===== src/rtl/adcfifo_frame_pkg.sv =====
// Shared types and helpers for the ADC FIFO read-side frame sequencer.
package adcfifo_frame_pkg;

  localparam int unsigned DATA_W = 16;
  localparam int unsigned CNT_W  = 7;

  typedef enum logic [1:0] {
    StIdle,
    StHdr,
    StData,
    StCsum
  } state_e;

  // Header word: tag in the upper byte, low byte of the frame counter below it.
  function automatic logic [DATA_W-1:0] build_hdr(input logic [7:0] tag,
                                                   input logic [7:0] cnt_lo);
    return {tag, cnt_lo};
  endfunction

endpackage


===== src/rtl/adcfifo_frame_skid.sv =====
// Small synchronous circular FIFO that absorbs FIFO read data returning after RE.
module adcfifo_frame_skid #(
  parameter int unsigned DEPTH = 2,
  parameter int unsigned WIDTH = 16,
  localparam int unsigned PTR_W = (DEPTH > 1) ? $clog2(DEPTH) : 1,
  localparam int unsigned OCC_W = $clog2(DEPTH + 1)
) (
  input  logic             i_clk,
  input  logic             i_reset,
  input  logic             i_push,
  input  logic [WIDTH-1:0] i_data,
  input  logic             i_pop,
  output logic [WIDTH-1:0] o_head,
  output logic [OCC_W-1:0] o_count,
  output logic             o_empty
);

  logic [WIDTH-1:0] r_mem [DEPTH];
  logic [PTR_W-1:0] r_wr_ptr;
  logic [PTR_W-1:0] r_rd_ptr;
  logic [OCC_W-1:0] r_count;
  logic             w_do_push;
  logic             w_do_pop;

  function automatic logic [PTR_W-1:0] ptr_inc(input logic [PTR_W-1:0] p);
    return (p == PTR_W'(DEPTH - 1)) ? '0 : p + 1'b1;
  endfunction

  assign w_do_pop  = i_pop && (r_count != '0);
  assign w_do_push = i_push && ((r_count < OCC_W'(DEPTH)) || w_do_pop);

  always_ff @(posedge i_clk) begin
    if (i_reset) begin
      r_wr_ptr <= '0;
      r_rd_ptr <= '0;
      r_count  <= '0;
    end else begin
      if (w_do_push) begin
        r_wr_ptr <= ptr_inc(r_wr_ptr);
      end
      if (w_do_pop) begin
        r_rd_ptr <= ptr_inc(r_rd_ptr);
      end
      r_count <= r_count + OCC_W'(w_do_push) - OCC_W'(w_do_pop);
    end
  end

  // Storage needs no reset; occupancy alone decides what is valid.
  always_ff @(posedge i_clk) begin
    if (w_do_push) begin
      r_mem[r_wr_ptr] <= i_data;
    end
  end

  assign o_head  = r_mem[r_rd_ptr];
  assign o_count = r_count;
  assign o_empty = (r_count == '0);

endmodule


===== src/rtl/adcfifo_frame_ctrl.sv =====
// Read-side sequencer: drains one frame from the ADC FIFO and emits header, samples
// and checksum on a valid/ready stream; tracks sticky FIFO errors and frame count.
module adcfifo_frame_ctrl
  import adcfifo_frame_pkg::*;
#(
  parameter int unsigned FRAME_LEN = 32,
  parameter int unsigned RD_LAT    = 1,
  parameter logic [7:0]  HDR_TAG   = 8'hA5
) (
  input  logic              i_clk,
  input  logic              i_reset,
  input  logic              i_enable,
  input  logic              i_fifo_empty,
  input  logic [CNT_W-1:0]  i_fifo_rdcnt,
  input  logic [DATA_W-1:0] i_fifo_q,
  input  logic              i_fifo_overflow,
  input  logic              i_fifo_underflow,
  output logic              o_fifo_re,
  output logic [DATA_W-1:0] o_out_data,
  output logic              o_out_valid,
  input  logic              i_out_ready,
  output logic              o_out_sof,
  output logic              o_out_eof,
  output logic [15:0]       o_frame_cnt,
  output logic              o_err_ovf,
  output logic              o_err_unf,
  input  logic              i_err_clr,
  output logic              o_busy
);

  localparam int unsigned SKID_DEPTH = RD_LAT + 1;
  localparam int unsigned OCC_W      = $clog2(SKID_DEPTH + 1);
  localparam int unsigned CRD_W      = 4;

  state_e            r_state;
  state_e            w_state_nxt;
  logic [CNT_W-1:0]  r_reads;
  logic [CNT_W-1:0]  r_words;
  logic [RD_LAT-1:0] r_rd_pipe;
  logic [DATA_W-1:0] r_csum;
  logic [15:0]       r_frame_cnt;
  logic              r_err_ovf;
  logic              r_err_unf;

  logic              w_start;
  logic              w_can_read;
  logic              w_re;
  logic              w_pop;
  logic              w_out_valid;
  logic              w_out_sof;
  logic              w_out_eof;
  logic [DATA_W-1:0] w_out_data;
  logic [DATA_W-1:0] w_skid_head;
  logic [OCC_W-1:0]  w_skid_cnt;
  logic              w_skid_empty;
  logic [CRD_W-1:0]  w_in_flight;
  logic [CRD_W-1:0]  w_credit_used;

  adcfifo_frame_skid #(
    .DEPTH (SKID_DEPTH),
    .WIDTH (DATA_W)
  ) u_skid (
    .i_clk   (i_clk),
    .i_reset (i_reset),
    .i_push  (r_rd_pipe[RD_LAT-1]),
    .i_data  (i_fifo_q),
    .i_pop   (w_pop),
    .o_head  (w_skid_head),
    .o_count (w_skid_cnt),
    .o_empty (w_skid_empty)
  );

  always_comb begin
    w_in_flight = '0;
    for (int i = 0; i < RD_LAT; i++) begin
      w_in_flight = w_in_flight + CRD_W'(r_rd_pipe[i]);
    end
  end

  assign w_start = i_enable && (i_fifo_rdcnt >= CNT_W'(FRAME_LEN));
  assign w_pop   = (r_state == StData) && !w_skid_empty && i_out_ready;

  // Words in flight plus buffered, net of this cycle's pop, must leave room in the skid.
  assign w_credit_used = w_in_flight + CRD_W'(w_skid_cnt) - CRD_W'(w_pop);
  assign w_can_read    = (r_reads < CNT_W'(FRAME_LEN)) && !i_fifo_empty &&
                         (w_credit_used < CRD_W'(RD_LAT + 1));

  always_comb begin
    w_state_nxt = r_state;
    w_re        = 1'b0;
    w_out_valid = 1'b0;
    w_out_sof   = 1'b0;
    w_out_eof   = 1'b0;
    w_out_data  = '0;
    unique case (r_state)
      StIdle: begin
        if (w_start) begin
          w_state_nxt = StHdr;
          w_re        = w_can_read;
        end
      end
      StHdr: begin
        w_out_valid = 1'b1;
        w_out_sof   = 1'b1;
        w_out_data  = build_hdr(HDR_TAG, r_frame_cnt[7:0]);
        w_re        = w_can_read;
        if (i_out_ready) begin
          w_state_nxt = StData;
        end
      end
      StData: begin
        w_out_valid = !w_skid_empty;
        w_out_data  = w_skid_head;
        w_re        = w_can_read;
        if (w_pop && (r_words == CNT_W'(FRAME_LEN - 1))) begin
          w_state_nxt = StCsum;
        end
      end
      StCsum: begin
        w_out_valid = 1'b1;
        w_out_eof   = 1'b1;
        w_out_data  = r_csum;
        if (i_out_ready) begin
          w_state_nxt = StIdle;
        end
      end
      default: w_state_nxt = StIdle;
    endcase
  end

  always_ff @(posedge i_clk) begin
    if (i_reset) begin
      r_state     <= StIdle;
      r_rd_pipe   <= '0;
      r_reads     <= '0;
      r_words     <= '0;
      r_csum      <= '0;
      r_frame_cnt <= '0;
      r_err_ovf   <= 1'b0;
      r_err_unf   <= 1'b0;
    end else begin
      r_state   <= w_state_nxt;
      r_rd_pipe <= (r_rd_pipe << 1) | RD_LAT'(w_re);

      if (r_state == StIdle) begin
        r_reads <= CNT_W'(w_re);
      end else if (w_re) begin
        r_reads <= r_reads + 1'b1;
      end

      if (r_state != StData) begin
        r_words <= '0;
      end else if (w_pop) begin
        r_words <= r_words + 1'b1;
      end

      if ((r_state == StIdle) && w_start) begin
        r_csum <= '0;
      end else if (w_pop) begin
        r_csum <= r_csum + w_skid_head;
      end

      if ((r_state == StCsum) && i_out_ready) begin
        r_frame_cnt <= r_frame_cnt + 16'd1;
      end

      // A new error pulse outranks a clear in the same cycle.
      if (i_fifo_overflow) begin
        r_err_ovf <= 1'b1;
      end else if (i_err_clr) begin
        r_err_ovf <= 1'b0;
      end
      if (i_fifo_underflow) begin
        r_err_unf <= 1'b1;
      end else if (i_err_clr) begin
        r_err_unf <= 1'b0;
      end
    end
  end

  assign o_fifo_re   = w_re && !i_reset;
  assign o_out_valid = w_out_valid && !i_reset;
  assign o_out_sof   = w_out_sof && !i_reset;
  assign o_out_eof   = w_out_eof && !i_reset;
  assign o_out_data  = i_reset ? '0 : w_out_data;
  assign o_frame_cnt = i_reset ? '0 : r_frame_cnt;
  assign o_err_ovf   = r_err_ovf && !i_reset;
  assign o_err_unf   = r_err_unf && !i_reset;
  assign o_busy      = (r_state != StIdle) && !i_reset;

endmodule

===== config.mk =====
export PLATFORM = ihp-sg13g2
export DESIGN_NAME = adcfifo_frame_ctrl
export DESIGN_NICKNAME = d
export VERILOG_FILES = /design/src/rtl/adcfifo_frame_pkg.sv /design/src/rtl/adcfifo_frame_skid.sv /design/src/rtl/adcfifo_frame_ctrl.sv
export SDC_FILE = /design/constraint.sdc
export NUM_CORES = 1
export LEC_CHECK = 0
export BUFFER_PORTS_ARGS = -buffer_cell sg13g2_buf_1
export CELL_PAD_IN_SITES_DETAIL_PLACEMENT = 0
export CELL_PAD_IN_SITES_GLOBAL_PLACEMENT = 1
export CORE_MARGIN = 20
export CORE_UTILIZATION = 30
export CTS_CLUSTER_DIAMETER = 200
export DETAILED_ROUTE_END_ITERATION = 8
export PLACE_DENSITY = 0.68
export SYNTH_ARGS = -nofsm -noshare
export SYNTH_HDL_FRONTEND = slang
export SYNTH_SLANG_ARGS = --single-unit
export TNS_END_PERCENT = 10

===== constraint.sdc =====
create_clock -name i_clk -period 2.3 [get_ports i_clk]
set_clock_uncertainty 0.15 [all_clocks]
set_input_delay 0.46 -clock i_clk [delete_from_list [all_inputs] [get_ports i_clk]]
set_output_delay 0.46 -clock i_clk [all_outputs]
set_load 0.005 [all_outputs]

==> results of run 1 <==
layer usage:
| metal | vias up | routed length [um] | track usage (%) |
|---|---|---|---|
| Metal3 | 64 | 6970 | 7.62 |
| Metal1 | 2207 | - | - |
| Metal5 | - | 12 | 0 |
| Metal2 | 1764 | 10300 | 13.8 |
| Metal4 | 2 | 406 | 0.103 |
per-stage QoR:
stage	std cells	setup TNS, ns
2_1_floorplan	643	0
4_1_cts	738	0
6_report	742	0
5_1_grt	742	-0.00763
3_3_place_gp	713	0
3_5_place_dp	713	0
power breakdown:
| group | internal [uW] | total (uW) | switching (uW) |
|---|---|---|---|
| clock network | 1050 | 1540 | 486 |
| registers | 2380 | 2460 | 82.3 |
| logic | 318 | 673 | 354 |
final cells by class:
cell class / count / area (um2) / share of cell area [%]
Sequential cell: 88 / 4320 / 38.5
Multi-Input combinational cell: 412 / 4530 / 40.4
Timing Repair Buffer: 112 / 833 / 7.44
Tie cell: 88 / 639 / 5.70
Inverter: 17 / 92.5 / 0.826
Clock inverter: 8 / 43.5 / 0.389
Clock buffer: 17 / 749 / 6.69
cell families (layout without fill, tap and decap cells):
group / after synthesis / count (layout)
mux: 59 / 59
compound gates: 75 / 75
buf+inv: 55 / 154
other cells: 1 / 88
xor+xnor: 52 / 52
simple gates: 226 / 226
flops: 88 / 88
flip-flops by register name, indices dropped and copies added (netlist names), named ones only:
signal,cells
u_skid.o_count,2
u_skid.r_wr_ptr,1
r_words,7
r_state,2
r_reads,7
r_err_unf,1
u_skid.r_mem,32
r_csum,16
r_rd_pipe,1
r_err_ovf,1
u_skid.r_rd_ptr,1
r_frame_cnt,16
cells in the mapped netlist (7+ instances only):
master,instances,area share (%)
xor2_1,23,3.6
nand3_1,14,1.4
nand2b_1,7,0.68
nor2b_1,23,2.2
buf_1,27,2.1
dfrbpq_1,88,46
nand2_1,34,2.7
o21ai_1,25,2.4
a21o_1,8,1.1
nor2_1,96,7.5
a21oi_1,16,1.6
xnor2_1,29,4.5
a221oi_1,7,1.1
mux2_1,57,11
and2_1,17,1.7
or3_1,7,0.96
inv_1,17,0.99
a22oi_1,18,2.1
what timing repair did:
action,CTS,global route
setup buffers,0,4
endpoints found under the setup margin,1,4
pin swaps,0,4
gates resized for setup,1,5
gates cloned,0,0
worst paths after layout:
path,slack (ns),endpoint,cells past startpoint
min reg2reg,0.12,r_reads[6]$_SDFFE_PP0P_,1
max reg2reg,0.18,r_csum[14]$_SDFFE_PP0P_,10
min,0.12,r_reads[6]$_SDFFE_PP0P_,1
max,0.14,o_fifo_re,9
==> metrics.cfg, run 1 <==
[die]
die_w_um = 216
die-area_mm2 = 0.0467
core_area_mm2 = 0.0299
taps = 0
start_util_pct = 31.2
die_y_um = 216
floorplan.rows = 45
io_pins = 70

[worst_setup_path]
arrival_ns = 1.55
crit_chain = buf_1 -> nand3b_1 -> o21ai_1 -> nand3b_1 -> a221oi_1 -> and2_2 -> nand2_1 -> nor2_1 -> buf_1
critical_path.max_fanout = 4
slowest_delay_ns = 0.21
crit_family = simple AND/OR/NAND/NOR gates
end_kind = output pin
cp_slowest_cell = a221oi_1
timing.setup.critical_path_class = primary input to output pin
start_kind = primary input
cp-startpoint = i_out_ready
required_ns = 1.69
worst-path-buf-inv = 2

[cts]
cts-hold-fix-buffers = 0
clockBufferDepth = 2
cts_tree = done
cts-root-buf = buf_8
clock_sinks = 88
clk_pin_slew_ns = 0.03
cts_made_buffers = 17
clock_latency_ns = 0.30
htreeDepth = 4

[global_routing]
grt_max_degree = 17
grt_pass1_vias = 4215
antenna_found_initial = 0
grt_use_total_pct = 5.21
grt_pass1_wl_um = 28200
grt_overflow = 0

[final_layout]
final_common_cell = buf_1
area_delta_synth_final_pct = 20.3
drive_gt1_share_pct = 4.45
insertedDiodeCount = 0
finish.utilization_pct = 37.5
fin_area_mm2 = 0.0112
fin_nets = 767
fillers = 1943
layout_common_cells = 109 x buf_1, 96 x nor2_1, 88 x tiehi

[route]
viasPerCell = 5.44
drc_errors = 0
drt_iter0_markers = 151
routed_wl_um = 17700
wl_per_cell_um = 23.8
antenna_left = 0
via_count = 4037
drt-pass1-iter-count = 4

[sta]
fin_ws_ns = 0.140
drv_fanout = 1
finalSetupViolations = 0
hold_violations = 0
slew-limit-headroom_pct = 87.3
maxSlewViolCount = 0
clock.fmax_ghz = 0.463
whs_ns = 0.120
fin_crit_ns = 2.16
period_share_pct = 93.9
tightest_slew_ns = 0.318

[synthesis]
syn_inst = 556
syn_avg_cell_area_um2 = 16.7
synthXorXnorAreaFrac_pct = 8.11
ys_ff_latch = 88
synth_comb_area_leader = simple AND/OR/NAND/NOR gates
ys_seq_area_share_pct = 46.3
ys_types = 35
yosys.area_share.simple_pct = 20.5
synthFlopType = dfrbpq_1
synth_compound_area_share_pct = 8.43
synthMuxAreaShare_pct = 11.5
synth_area_mm2 = 0.00931
ys.warnings.count = 1

[place]
place_area_mm2 = 0.0104
pre_cts_ws_ns = 0.0226
dpl.hpwl_um = 14100
gp_congestion = 0.514
numPortBuffers = 64

[power]
finalPower_uw = 4670
power_density_mw_per_mm2 = 417
ir_worst_vdd_v = 0.0140
p_leak_uw = 1.21

[min_path]
hp-start = r_reads[6]$_SDFFE_PP0P_
min_path_type = register to register

[status]
status = finished with violations
failed_checks = max-fanout violations

[run]
maxCapViolCount = 0

Power figures use the tool's default switching activity.
==> run 2, diff against run 1 <==
--- a/config.mk
+++ b/config.mk
@@ -5,14 +5,14 @@
 export SDC_FILE = /design/constraint.sdc
 export NUM_CORES = 1
 export LEC_CHECK = 0
-export BUFFER_PORTS_ARGS = -buffer_cell sg13g2_buf_1
 export CELL_PAD_IN_SITES_DETAIL_PLACEMENT = 0
 export CELL_PAD_IN_SITES_GLOBAL_PLACEMENT = 1
 export CORE_MARGIN = 20
 export CORE_UTILIZATION = 30
 export CTS_CLUSTER_DIAMETER = 200
 export DETAILED_ROUTE_END_ITERATION = 8
-export PLACE_DENSITY = 0.68
+export DONT_BUFFER_PORTS = 1
+export PLACE_DENSITY = 0.65
 export SYNTH_ARGS = -nofsm -noshare
 export SYNTH_HDL_FRONTEND = slang
 export SYNTH_SLANG_ARGS = --single-unit
==> metrics.cfg, run 2 (synthesized netlist as in run 1, its figures left out) <==
[power]
clkPwrFrac_pct = 33.2
seq_power_share_pct = 53.2
power_density_mw_per_mm2 = 436
p_leak_uw = 1.24
switchingPower_uw = 895
ir_worst_vdd_v = 0.00398
p_comb_share_pct = 13.5
intPower_uw = 3730
p_sw_share_pct = 19.4

[die]
die_y_um = 216
floorplan.rows = 45
die-area_mm2 = 0.0467
die_w_um = 216
io_pins = 70
start_util_pct = 31.2
core_area_mm2 = 0.0299
taps = 0

[final_layout]
layout_common_cells = 95 x nor2_1, 88 x tiehi, 87 x dfrbpq_1
largest_reg_flops = 32
reg_top3 = u_skid.r_mem (32), r_csum (16), r_frame_cnt (16)
fin_nets = 687
drive_gt1_share_pct = 4.53
fillers = 1942
area_delta_synth_final_pct = 13.9
final_common_cell = nor2_1
final_cells = 662
insertedDiodeCount = 0
regMostFlops = u_skid.r_mem

[cts]
clock_latency_ns = 0.30
cts-root-buf = buf_8
clk_pin_slew_ns = 0.03
cts_tree = done
cts-hold-fix-buffers = 0
clock_sinks = 88
clockBufferDepth = 2
cts_made_buffers = 17
htreeDepth = 4

[worst_setup_path]
required_ns = 2.33
start_kind = register
crit_family = multiplexers
critical_path.max_fanout = 8
worst-path-buf-inv = 0
cp_slowest_cell = dfrbpq_2
crit_chain = mux2_1 -> or2_1 -> a221oi_1 -> o21ai_1 -> or3_1 -> a21oi_2 -> nor4_1 -> nor3_1 -> mux2_1 -> mux2_1
end_kind = register
timing.setup.critical_path_class = register to register
arrival_ns = 2.17
crit_top_cell = mux2_1
slowest_delay_ns = 0.25
rrSetupSlack_ns = 0.16

[global_routing]
grt_max_degree = 67
antenna_found_initial = 0
grt_pass1_vias = 3815
grt_overflow = 0
grt_use_total_pct = 4.91
grt_pass1_wl_um = 26000

[sta]
hold_violations = 0
maxSlewViolCount = 0
period_share_pct = 93.2
clock.fmax_ghz = 0.466
fin_tns_setup_ns = 0
whs_ns = 0.0916
fin_crit_ns = 2.14
finalSetupViolations = 0
rsz0062_at_grt = no
tightest_slew_ns = 0.374
drv_fanout = 1
slew-limit-headroom_pct = 85.1

[place]
gp_congestion = 0.511
dpl.hpwl_um = 13000
placedCellCount = 630
numPortBuffers = 0

[status]
status = finished with violations
failed_checks = max-fanout violations

[route]
antenna_left = 0
drt-pass1-iter-count = 4
viasPerCell = 5.76
routed_wl_um = 16900
wl_per_cell_um = 25.5
drt_iter0_markers = 154
via_count = 3812
drc_errors = 0

[min_path]
min_path_type = primary input to register

[run]
maxCapViolCount = 0

## run 2: power groups by stage
stage / clock (uW) / sequential (uW) / combinational (uW)
2_1_floorplan: 0 / 2450 / 536
3_3_place_gp: 0 / 2470 / 615
3_5_place_dp: 0 / 2480 / 622
4_1_cts: 1580 / 2460 / 628
5_1_grt: 1640 / 2480 / 706
6_report: 1540 / 2460 / 626
## run 2: final timing paths
check,from,end,cells after the start
max,register,r_csum[14]$_SDFFE_PP0P_,10
min,i_reset,u_skid.r_rd_ptr$_SDFFE_PP0P_,1
max reg2reg,register,r_csum[14]$_SDFFE_PP0P_,10
min reg2reg,r_reads[6]$_SDFFE_PP0P_,r_reads[6]$_SDFFE_PP0P_,1
## run 2: final cells by class
| type | instances | area, um2 | area share [%] |
|---|---|---|---|
| multi-input cells | 412 | 4530 | 42.7 |
| flip-flops and latches | 88 | 4310 | 40.7 |
| clock buffers | 17 | 749 | 7.07 |
| tie cells | 88 | 639 | 6.02 |
| repair buffers | 32 | 241 | 2.28 |
| inverters | 17 | 92.5 | 0.873 |
| clock inverters | 8 | 43.5 | 0.411 |
## run 2: timing repair
action                                  4_1_cts  5_1_grt
pin swaps                                     1        5
endpoints found under the setup margin        1        5
resized for setup                             1        5
hold endpoints to repair                      0        0
setup buffers                                 0        8
## run 2: metrics by stage
step	power (uW)	worst slack, ns	instance area (um2)	util, %
after global routing	4820	0.00452	10600	35.5
final	4630	0.156	10600	35.5
after global placement	3090	0.0879	9740	32.6
after detailed placement	3100	0.0523	9740	32.6
after CTS	4670	0.00615	10500	35.3
after floorplan	2990	0.158	9940	-
## run 2: routing by layer
metal | track usage, % | vias to the layer above | wire (um)
Metal1 | - | 2046 | -
Metal2 | 12.8 | 1711 | 9350
Metal3 | 7.45 | 55 | 7240
Metal4 | 0 | 0 | 282
Metal5 | 0 | - | 0
